==> src/rtl/hazard_stall_unit.sv <==
// Hazard and stall unit for a 5-stage pipeline that also has a multi-cycle mul/div unit.
// It resolves three kinds of hazard:
//   - load-use hazards,
//   - read-after-write hazards against in-flight mul/div results, tracked by a scoreboard,
//   - structural hazards on the single mul/div unit.
// A taken branch/jump resolved in Execute overrides every stall, because the
// instruction in Decode is on the wrong path.
module hazard_stall_unit #(
  parameter int MD_LATENCY = 8
) (
  input  logic       clk,
  input  logic       rst,
  input  logic [4:0] rs1D,
  input  logic [4:0] rs2D,
  input  logic [4:0] rdD,
  input  logic       RegWriteD,
  input  logic       MulDivD,
  input  logic [4:0] rdE,
  input  logic       ResultSrcE0,
  input  logic       MulDivStartE,
  input  logic       PCSrcE,
  output logic       StallF,
  output logic       StallD,
  output logic       FlushD,
  output logic       FlushE,
  output logic       md_busy,
  output logic       md_wb_valid,
  output logic [4:0] md_wb_rd,
  output logic       md_err
);

  // The countdown starts at MD_LATENCY-1, so write-back lands MD_LATENCY cycles after the start.
  localparam logic [4:0] CNT_LOAD = 5'(MD_LATENCY - 1);

  typedef enum logic {
    S_IDLE = 1'b0,
    S_BUSY = 1'b1
  } state_t;

  state_t      r_state;
  state_t      w_state_next;
  logic [4:0]  r_cnt;
  logic [4:0]  r_md_rd;
  logic [31:0] r_pend;
  logic [31:0] w_pend_next;
  logic        r_err;

  logic        w_start_ok;
  logic        w_start_err;
  logic        w_done;
  logic        w_lw_stall;
  logic        w_sb_stall;
  logic        w_start_stall;
  logic        w_struct_stall;
  logic        w_stall;

  // A start is accepted only in IDLE. A start that arrives while BUSY is flagged as an error and dropped.
  assign w_start_ok  = MulDivStartE & (r_state == S_IDLE);
  assign w_start_err = MulDivStartE & (r_state == S_BUSY);
  assign w_done      = (r_state == S_BUSY) & (r_cnt == 5'd0);

  // FSM state register
  always_ff @(posedge clk or posedge rst) begin
    if (rst) begin
      r_state <= S_IDLE;
    end else begin
      r_state <= w_state_next;
    end
  end

  // FSM next-state logic
  always_comb begin
    w_state_next = r_state;
    case (r_state)
      S_IDLE: begin
        if (MulDivStartE) begin
          w_state_next = S_BUSY;
        end else begin
          w_state_next = S_IDLE;
        end
      end
      S_BUSY: begin
        if (r_cnt == 5'd0) begin
          w_state_next = S_IDLE;
        end else begin
          w_state_next = S_BUSY;
        end
      end
      default: w_state_next = S_IDLE;
    endcase
  end

  // FSM outputs; the write-back fields are decoded from registered state only
  always_comb begin
    md_busy     = 1'b0;
    md_wb_valid = 1'b0;
    md_wb_rd    = 5'd0;
    case (r_state)
      S_IDLE: begin
        md_busy     = 1'b0;
        md_wb_valid = 1'b0;
        md_wb_rd    = 5'd0;
      end
      S_BUSY: begin
        md_busy = 1'b1;
        if (r_cnt == 5'd0) begin
          md_wb_valid = 1'b1;
          md_wb_rd    = r_md_rd;
        end else begin
          md_wb_valid = 1'b0;
          md_wb_rd    = 5'd0;
        end
      end
      default: begin
        md_busy     = 1'b0;
        md_wb_valid = 1'b0;
        md_wb_rd    = 5'd0;
      end
    endcase
  end

  // Latency countdown: load it on an accepted start, then decrement while BUSY
  always_ff @(posedge clk or posedge rst) begin
    if (rst) begin
      r_cnt <= 5'd0;
    end else if (w_start_ok) begin
      r_cnt <= CNT_LOAD;
    end else if ((r_state == S_BUSY) && (r_cnt != 5'd0)) begin
      r_cnt <= r_cnt - 5'd1;
    end else begin
      r_cnt <= r_cnt;
    end
  end

  // Capture the destination register of the accepted mul/div
  always_ff @(posedge clk or posedge rst) begin
    if (rst) begin
      r_md_rd <= 5'd0;
    end else if (w_start_ok) begin
      r_md_rd <= rdE;
    end else begin
      r_md_rd <= r_md_rd;
    end
  end

  // Scoreboard update: set the bit on an accepted start, clear it on write-back; x0 is never pending
  always_comb begin
    w_pend_next = r_pend;
    if (w_done) begin
      w_pend_next[r_md_rd] = 1'b0;
    end else if (w_start_ok && (rdE != 5'd0)) begin
      w_pend_next[rdE] = 1'b1;
    end else begin
      w_pend_next = r_pend;
    end
    w_pend_next[0] = 1'b0;
  end

  // Scoreboard register
  always_ff @(posedge clk or posedge rst) begin
    if (rst) begin
      r_pend <= 32'd0;
    end else begin
      r_pend <= w_pend_next;
    end
  end

  // Sticky protocol-error flag; only reset clears it
  always_ff @(posedge clk or posedge rst) begin
    if (rst) begin
      r_err <= 1'b0;
    end else if (w_start_err) begin
      r_err <= 1'b1;
    end else begin
      r_err <= r_err;
    end
  end

  assign md_err = r_err;

  // Hazard detection, and a taken branch overriding every stall term
  always_comb begin
    w_lw_stall     = ResultSrcE0 & (rdE != 5'd0) & ((rdE == rs1D) | (rdE == rs2D));
    w_sb_stall     = r_pend[rs1D] | r_pend[rs2D] | (RegWriteD & r_pend[rdD]);
    w_start_stall  = MulDivStartE & (rdE != 5'd0) &
                     ((rdE == rs1D) | (rdE == rs2D) | (RegWriteD & (rdE == rdD)));
    w_struct_stall = MulDivD & (md_busy | MulDivStartE);
    w_stall        = (w_lw_stall | w_sb_stall | w_start_stall | w_struct_stall) & ~PCSrcE;
    StallF         = w_stall;
    StallD         = w_stall;
    FlushE         = w_stall | PCSrcE;
    FlushD         = PCSrcE;
  end

endmodule

==> config.mk <==
export PLATFORM = ihp-sg13g2
export DESIGN_NAME = hazard_stall_unit
export DESIGN_NICKNAME = d
export VERILOG_FILES = /design/src/rtl/hazard_stall_unit.sv
export SDC_FILE = /design/constraint.sdc
export NUM_CORES = 1
export LEC_CHECK = 0
export BUFFER_PORTS_ARGS = -buffer_cell sg13g2_buf_1
export CORE_MARGIN = 22
export CORE_UTILIZATION = 64
export CTS_CLUSTER_SIZE = 7
export DETAILED_ROUTE_END_ITERATION = 12
export PLACE_DENSITY = 0.86
export SLEW_MARGIN = 20
export SYNTH_ARGS = -nofsm -noshare
export SYNTH_HDL_FRONTEND = slang
export SYNTH_SLANG_ARGS = --single-unit
export TNS_END_PERCENT = 50
==> constraint.sdc <==
create_clock -name clk -period 5.4 [get_ports clk]
set_input_delay 1.35 -clock clk [delete_from_list [all_inputs] [get_ports clk]]
set_output_delay 1.35 -clock clk [all_outputs]
set_load 0.02 [all_outputs]
==> results_dict.tcl, run 1 <==
set metrics [dict create \
    fill_cells 409 \
    tap_cells 0 \
    min_period_ps 4061 \
    dp_cells 361 \
    crit_path_max_fanout 8 \
    core_mm2 0.008317 \
    final_core_util 0.6896 \
    min_period_over_period 0.7521 \
    synth-seq-cells 43 \
    worst_slack_ps 1339 \
    yosys-top-cells-area "dfrbpq_1 39%, o21ai_1 12%, mux4_1 11%, mux2_1 5.4%, xor2_1 3.7%" \
    max_freq_mhz 246.2 \
    synth_area_mm2 0.005425 \
    hpwl_um 8979 \
    grt_max_degree 9 \
    skew_ps 6.471 \
    netlist_instances 329 \
    antenna_cells 0 \
    yosysTopAreaCell "dfrbpq_1" \
    ys.warnings.count 1 \
    clock_path_buffers 2 \
    postCtsResizedCells 0 \
    swShare 0.2722 \
    dp_slack_ps 1364 \
    drt_pass1_iterations 4 \
    synth_top_area_frac 0.3883 \
    finalHoldViolCount 0 \
    combPwrFrac 0.261 \
    drtAntennaViolNets 0 \
    ir_drop_uv 2577 \
    cap_viol_max_count 0 \
    ctsHoldBuffers 0 \
    slew_headroom 0.8388 \
    rsz0062_at_grt "no" \
    numCtsBuffers 9 \
    clock_tree.root_cell "buf_4" \
    setup_tns_ps 0 \
    final_cell_mix "73 x o21ai_1, 56 x buf_1, 43 x dfrbpq_1" \
    hp-class "reg -> reg" \
    first_global_vias 2622 \
    seq_area_frac_synth 0.3883 \
    synth_cell_types 32 \
    cts_tree "done" \
    syn_avg_cell_area_um2 16.49 \
    die-area_mm2 0.01852 \
    fanout_violations 0 \
    cts-htree-levels 3 \
    cp-start-kind "input port" \
    cts_sinks 43 \
    start_util 0.6523 \
    switching_power_mw 0.2642 \
    layout-drive-gt1-share 0.04000 \
    stdcell_area_mm2 0.005735 \
    viasPerCell 7.203 \
    grt-ovfl-total 0 \
    grt_pass1_wl_um 16970 \
    setup_violations 0 \
    pwr-share-seq 0.599 \
    io_buffers 38 \
    postCtsSetupBuffers 0 \
    wl_per_cell_um 29.54 \
    status "finished clean" \
    cp.arrival_ps 2710 \
    critPathRequiredTime_ps 4050 \
    hold_path_depth 1 \
    syn-num-nets 356 \
    power_mw 0.9705 \
    clk_latency_ps 220 \
    die_w_um 136.1 \
    nNetsFinal 399 \
    vias 2701 \
    gp_congestion 0.5174 \
    setup.worst_path.class "in -> out" \
    cp-end-kind "output pin" \
    layout_commonest_cell "o21ai_1" \
    clk_pin_slew_ps 40 \
    placementRows 24 \
    leakagePower_nw 187.2 \
    clkPwrFrac 0.140 \
    area_delta_synth_final_pct 5.719 \
    ios 39 \
    p_per_area_mw_per_mm2 169.2 \
    wl_um 11080 \
    holdWs_ps 282.7 \
    grt_use_total 0.08277 \
    drtIter0Drc 224 \
    postPlaceCellArea_mm2 0.005577 \
    report.final.slew_viol_count 0 \
    r2r_slack_ps 3860 \
    antenna_found_initial 0 \
    final_cells 375 \
    remaining_drc_errors 0 \
    r2r_cells 7 \
    die_h_um 136.1 \
    worst_slew_pin_slew_ps 404.2 \
    intPower_mw 0.7061 \
]
-- power by group through the flow --
stage / Combinational (mW) / Sequential, mW / Clock, mW
6_report: 0.254 / 0.581 / 0.136
5_1_grt: 0.277 / 0.588 / 0.147
4_1_cts: 0.252 / 0.580 / 0.135
3_5_place_dp: 0.251 / 0.585 / 0
3_3_place_gp: 0.245 / 0.583 / 0
2_1_floorplan: 0.211 / 0.566 / 0
-- synthesized netlist by cell type (all sizes together) --
| cell type | number |
|---|---|
| xnor2 | 1 |
| a22oi | 4 |
| a221oi | 3 |
| a21o | 2 |
| inv | 9 |
| mux2 | 16 |
| dfrbpq | 43 |
| nor2 | 8 |
| or2 | 11 |
| xor2 | 14 |
| nand2 | 24 |
| or3 | 1 |
| nor2b | 18 |
| nand3b | 1 |
| or4 | 1 |
| nor3 | 6 |
| nand2b | 17 |
| nand3 | 8 |
| nand4 | 8 |
| o21ai | 73 |
| and2 | 8 |
| mux4 | 16 |
| nor4 | 4 |
| buf | 24 |
| a21oi | 9 |
-- logic make-up (layout without fill, tap and decap cells) --
kind of cell    Yosys count  after routing  share of synthesized area
compound gates           91             91                     0.1578
buf+inv                  33             79                    0.05585
mux                      32             32                     0.1659
xor+xnor                 15             15                    0.04013
flops                    43             43                     0.3883
simple gates            115            115                     0.1920
-- sequential cells by signal, indices dropped and copies added (netlist names) --
signal	count
md_err	1
r_state	1
r_pend	31
r_md_rd	5
r_cnt	5
-- area by class of cell --
type,instances,area (um^2),area share
clock buffer,9,130.6,0.02278
clock inverter,5,27.22,0.004745
inverter,9,48.99,0.008542
multi-input combinational,253,3016,0.5258
sequential,43,2107,0.3673
timing repair buffer,56,406.4,0.07086
-- metal layers --
layer | GRT usage | part of all wire | routed length, um
Metal2 | 0.2205 | 0.51 | 5621
Metal3 | 0.1202 | 0.43 | 4798
Metal4 | 0.003938 | 0.059 | 658
Metal5 | 0 | 0 | 0
-- worst max-delay path, cell delays in order --
cell and delay, ps:
buf_1 160, buf_1 220, mux4_1 270, nor2b_1 60, or4_1 100, nand4_1 80, nor4_1 220, a21oi_1 120
buf_1 130
-- worst paths after layout --
path                                 startpoint                     end
setup / recovery                        rs2D[2]                  StallF
hold / removal               md_err$_DFFE_PP0P_      md_err$_DFFE_PP0P_
setup reg to reg           r_cnt[0]$_DFFE_PP0P_  r_pend[29]$_DFFE_PP0P_
hold reg to reg              md_err$_DFFE_PP0P_      md_err$_DFFE_PP0P_
max in group asynchronous                   rst  r_md_rd[1]$_DFFE_PP0P_
min in group asynchronous                   rst  r_pend[16]$_DFFE_PP0P_
No activity file was read; power rests on OpenSTA's default activity.
==> run 2: changes to the inputs <==
- CORE_UTILIZATION: 64 -> 59
- PLACE_DENSITY: 0.86 -> 0.8
- clock period: 5.4 -> 4 ns (I/O delays scaled with it)
==> results_dict.tcl, run 2 (synthesized netlist as in run 1, its figures left out) <==
set metrics [dict create \
    status "finished clean" \
    max_freq_mhz 300.1 \
    placementRows 25 \
    crit_path_max_fanout 6 \
    setup.worst_path.class "in -> out" \
    report.final.slew_viol_count 0 \
    clk_pin_slew_ps 40 \
    ctsHoldBuffers 0 \
    wl_metal3_um 5016 \
    skew_ps 6.841 \
    drtIter0Drc 232 \
    final_cells 378 \
    cp-end-kind "output pin" \
    worst_slew_pin_slew_ps 495.1 \
    fanout_violations 0 \
    layout_commonest_cell "o21ai_1" \
    leakagePower_nw 234.3 \
    die-area_mm2 0.01957 \
    tap_cells 0 \
    nNetsFinal 402 \
    cts-htree-levels 3 \
    vias 2709 \
    clock_path_buffers 2 \
    hpwl_um 8864 \
    hold_path_depth 1 \
    slew_headroom 0.8026 \
    io_buffers 38 \
    setup_violations 0 \
    postCtsResizedCells 0 \
    dp_cells 364 \
    r2r_cells 6 \
    ios 39 \
    rsz0062_at_grt "no" \
    clock_tree.root_cell "buf_4" \
    p_per_area_mw_per_mm2 228.3 \
    min_period_ps 3333 \
    drt_pass1_iterations 4 \
    cts_tree "done" \
    antenna_cells 0 \
    die_w_um 139.9 \
    largest-register "r_pend" \
    seq_area_mm2 0.002107 \
    wl_um 11170 \
    numCtsBuffers 9 \
    drtAntennaViolNets 0 \
    min_period_over_period 0.8331 \
    wl_per_cell_um 29.54 \
    layout-drive-gt1-share 0.03968 \
    fill_cells 455 \
    remaining_drc_errors 0 \
    start_util 0.6010 \
    grt_use_total 0.07931 \
    cp.arrival_ps 2330 \
    grt-ovfl-total 0 \
    die_h_um 139.9 \
    cap_viol_max_count 0 \
    cts_sinks 43 \
    wl_metal2_um 5338 \
    grt_max_degree 9 \
    route.metal4.wl_um 812 \
    viasPerCell 7.167 \
    largest_reg_flops 31 \
    cp-start-kind "input port" \
    area_delta_synth_final_pct 6.120 \
    antenna_found_initial 0 \
    final_cell_mix "73 x o21ai_1, 59 x buf_1, 43 x dfrbpq_1" \
    first_global_vias 2667 \
    reg_top3 "r_pend (31), r_cnt (5), r_md_rd (5)" \
    core_mm2 0.009027 \
    multi_input_area_mm2 0.003016 \
    finalHoldViolCount 0 \
    hp-class "reg -> reg" \
    setup_tns_ps 0 \
    clk_latency_ps 230 \
    power_mw 1.314 \
    grt_pass1_wl_um 17370 \
    critPathRequiredTime_ps 3000 \
    postCtsSetupBuffers 0 \
    ir_drop_uv 2529 \
    gp_congestion 0.5426 \
]
[run 2: worst paths after layout]
path	startpoint	end	slack, ps
worst min-delay path	md_err$_DFFE_PP0P_	md_err$_DFFE_PP0P_	280
worst max register to register	r_cnt[0]$_DFFE_PP0P_	r_pend[11]$_DFFE_PP0P_	2390
worst min register to register	md_err$_DFFE_PP0P_	md_err$_DFFE_PP0P_	280
max in group asynchronous	rst	r_pend[15]$_DFFE_PP0P_	2320
worst max-delay path	rs2D[0]	StallF	670
min in group asynchronous	rst	r_pend[24]$_DFFE_PP0P_	1030
[run 2: layer usage]
layer	vias up	track usage	share of wire
Metal5	-	0	0
Metal4	0	0.003133	0.073
Metal3	115	0.1173	0.45
Metal2	1270	0.2084	0.48
Metal1	1324	-	-
[run 2: area by class of cell]
type / count / area share
Multi-Input combinational cell: 253 / 0.5238
Clock buffer: 9 / 0.02269
Sequential cell: 43 / 0.3659
Timing Repair Buffer: 59 / 0.07438
Inverter: 9 / 0.008509
Clock inverter: 5 / 0.004727
[run 2: where the power goes]
part           internal (mW)  switching [mW]
combinational          0.160           0.186
clock                 0.0864          0.0965
sequential             0.707          0.0775
[run 2: through the flow]
step / util / instance area, um^2 / setup slack, ps / hold slack (ps)
global route: 0.6378 / 5757 / 568.2 / 300.1
floorplan: - / 5425 / 926.4 / 268.6
detailed placement: 0.6203 / 5599 / 682.9 / 275.5
finish: 0.6378 / 5757 / 667.5 / 284.2
global placement: 0.6203 / 5599 / 699.1 / 272.4
CTS: 0.6378 / 5757 / 682.6 / 288.0
[run 2: worst max-delay path, cell delays in order]
cell and delay [ps]:
buf_1 140, buf_1 220, mux2_1 210, nor3_1 90
or4_1 110, nand4_1 80, nor4_1 220, a21oi_1 120
buf_1 130
==> run 3: changes to the inputs <==
- CORE_UTILIZATION: 59 -> 54
- PLACE_DENSITY: 0.8 -> 0.77
- clock period: 4 -> 3 ns (I/O delays scaled with it)
==> results_dict.tcl, run 3 (synthesized netlist as in run 1, its figures left out) <==
set metrics [dict create \
    hp-class "reg -> reg" \
    placementRows 26 \
    cpMaxStageDelayCell "nor4_1" \
    area_delta_synth_final_pct 5.987 \
    die_w_um 144.2 \
    io_buffers 38 \
    largest_reg_flops 31 \
    fill_cells 563 \
    antenna_cells 0 \
    viasPerCell 7.202 \
    cts_tree "done" \
    nNetsFinal 401 \
    cts_sinks 43 \
    remaining_drc_errors 0 \
    r2r-start "r_cnt[0]$_DFFE_PP0P_" \
    fanout_violations 0 \
    crit_path_max_fanout 7 \
    wl_um 11430 \
    route.metal4.wl_um 816 \
    ctsHoldBuffers 0 \
    hp-start "md_err$_DFFE_PP0P_" \
    final_cell_mix "73 x o21ai_1, 58 x buf_1, 43 x dfrbpq_1" \
    p_per_area_mw_per_mm2 304.9 \
    die-area_mm2 0.02080 \
    clk_latency_ps 220 \
    min_period_ps 2810 \
    grt-ovfl-total 0 \
    drtIter0Drc 116 \
    ios 39 \
    layout_commonest_cell "o21ai_1" \
    wl_metal3_um 5215 \
    clkPwrFrac 0.135 \
    setup.worst_path.class "in -> out" \
    final_cells 377 \
    swShare 0.2747 \
    layout-drive-gt1-share 0.03979 \
    combPwrFrac 0.265 \
    rsz0062_at_grt "no" \
    grt_pass1_wl_um 17750 \
    first_global_vias 2646 \
    cap_viol_max_count 0 \
    cp-end-kind "output pin" \
    pwr-share-seq 0.600 \
    grt_use_total 0.07419 \
    min_period_over_period 0.9366 \
    drt_pass1_iterations 4 \
    cp.arrival_ps 2060 \
    largest-register "r_pend" \
    r2r_cells 6 \
    numCtsBuffers 9 \
    finalHoldViolCount 0 \
    die_h_um 144.2 \
    r2r_slack_ps 1410 \
    reg_top3 "r_pend (31), r_cnt (5), r_md_rd (5)" \
    gp_congestion 0.5325 \
    wl_metal2_um 5372 \
    core_mm2 0.009812 \
    leakagePower_nw 273.7 \
    cts-htree-levels 3 \
    antenna_found_initial 0 \
    switching_power_mw 0.4816 \
    cp-endpoint "FlushE" \
    holdWs_ps 295.6 \
    ir_drop_uv 2550 \
    worst_slew_pin_slew_ps 485.6 \
    path_cells "buf_1 -> buf_1 -> buf_1 -> nand2b_1 -> nand3_1 -> nand4_1 -> nand4_1 -> nor4_1 -> nand3b_1 -> buf_1" \
    tap_cells 0 \
    clock_path_buffers 2 \
    slew_headroom 0.8063 \
    report.final.slew_viol_count 0 \
    start_util 0.5529 \
    hpwl_um 9357 \
    r2r-end "r_pend[15]$_DFFE_PP0P_" \
    critPathMaxStageDelay_ps 230 \
    clock_tree.root_cell "buf_4" \
    grt_max_degree 9 \
    cpMostUsedCell "buf_1" \
    postCtsSetupBuffers 0 \
    setup_violations 0 \
    dp_cells 363 \
    wl_per_cell_um 30.32 \
    postCtsResizedCells 0 \
    intPower_mw 1.271 \
    setup_tns_ps 0 \
    max_freq_mhz 355.9 \
    cp-start-kind "input port" \
    critPathRequiredTime_ps 2250 \
    vias 2715 \
    crit_start "rs2D[2]" \
    drtAntennaViolNets 0 \
    status "finished clean" \
    clk_pin_slew_ps 50 \
    skew_ps 8.500 \
]
==> run 3: cell type report <==
class / instances / area, um^2 / share of cell area
Inverter: 9 / 48.99 / 0.008520
Clock buffer: 9 / 130.6 / 0.02272
Clock inverter: 5 / 27.22 / 0.004733
Timing Repair Buffer: 58 / 420.9 / 0.07321
Sequential cell: 43 / 2107 / 0.3664
Multi-Input combinational cell: 253 / 3016 / 0.5245
==> run 3: worst max-delay path: cells and delay by family <==
kind	cells	cell delay, ps
AND/OR/NAND/NOR	6	700
buffers and inverters	4	620
==> run 3: metal layers <==
metal | track usage | vias up | share of wire
Metal1 | - | 1322 | -
Metal2 | 0.1865 | 1282 | 0.47
Metal3 | 0.1170 | 108 | 0.46
Metal4 | 0.001979 | 3 | 0.071
Metal5 | 0 | - | 0.0021
==> run 3: how the worst min path moves through the flow <==
stage / end / slack [ps] / cells past startpoint
2_1_floorplan: r_cnt[4]$_DFFE_PP0P_ / 270 / 2
3_3_place_gp: md_err$_DFFE_PP0P_ / 270 / 1
3_5_place_dp: md_err$_DFFE_PP0P_ / 280 / 1
4_1_cts: r_cnt[4]$_DFFE_PP0P_ / 300 / 2
5_1_grt: md_err$_DFFE_PP0P_ / 310 / 1
6_report: md_err$_DFFE_PP0P_ / 300 / 1
==> run 3: metrics by stage <==
stage,cell area [um^2],power [mW],utilization,setup WS (ps)
detailed placement,5592,1.519,0.5699,215.6
global placement,5592,1.505,0.5699,288.1
floorplan,5425,1.399,-,426.4
finish,5750,1.753,0.5860,190.3
CTS,5750,1.755,0.5860,210.5
global route,5750,1.833,0.5860,71.72
==> run 3: power groups by stage <==
stage	sequential [mW]	clock (mW)	combinational (mW)
finish	1.05	0.237	0.465
global route	1.06	0.265	0.505
CTS	1.05	0.244	0.461
detailed placement	1.06	0	0.459
global placement	1.06	0	0.450
floorplan	1.02	0	0.380
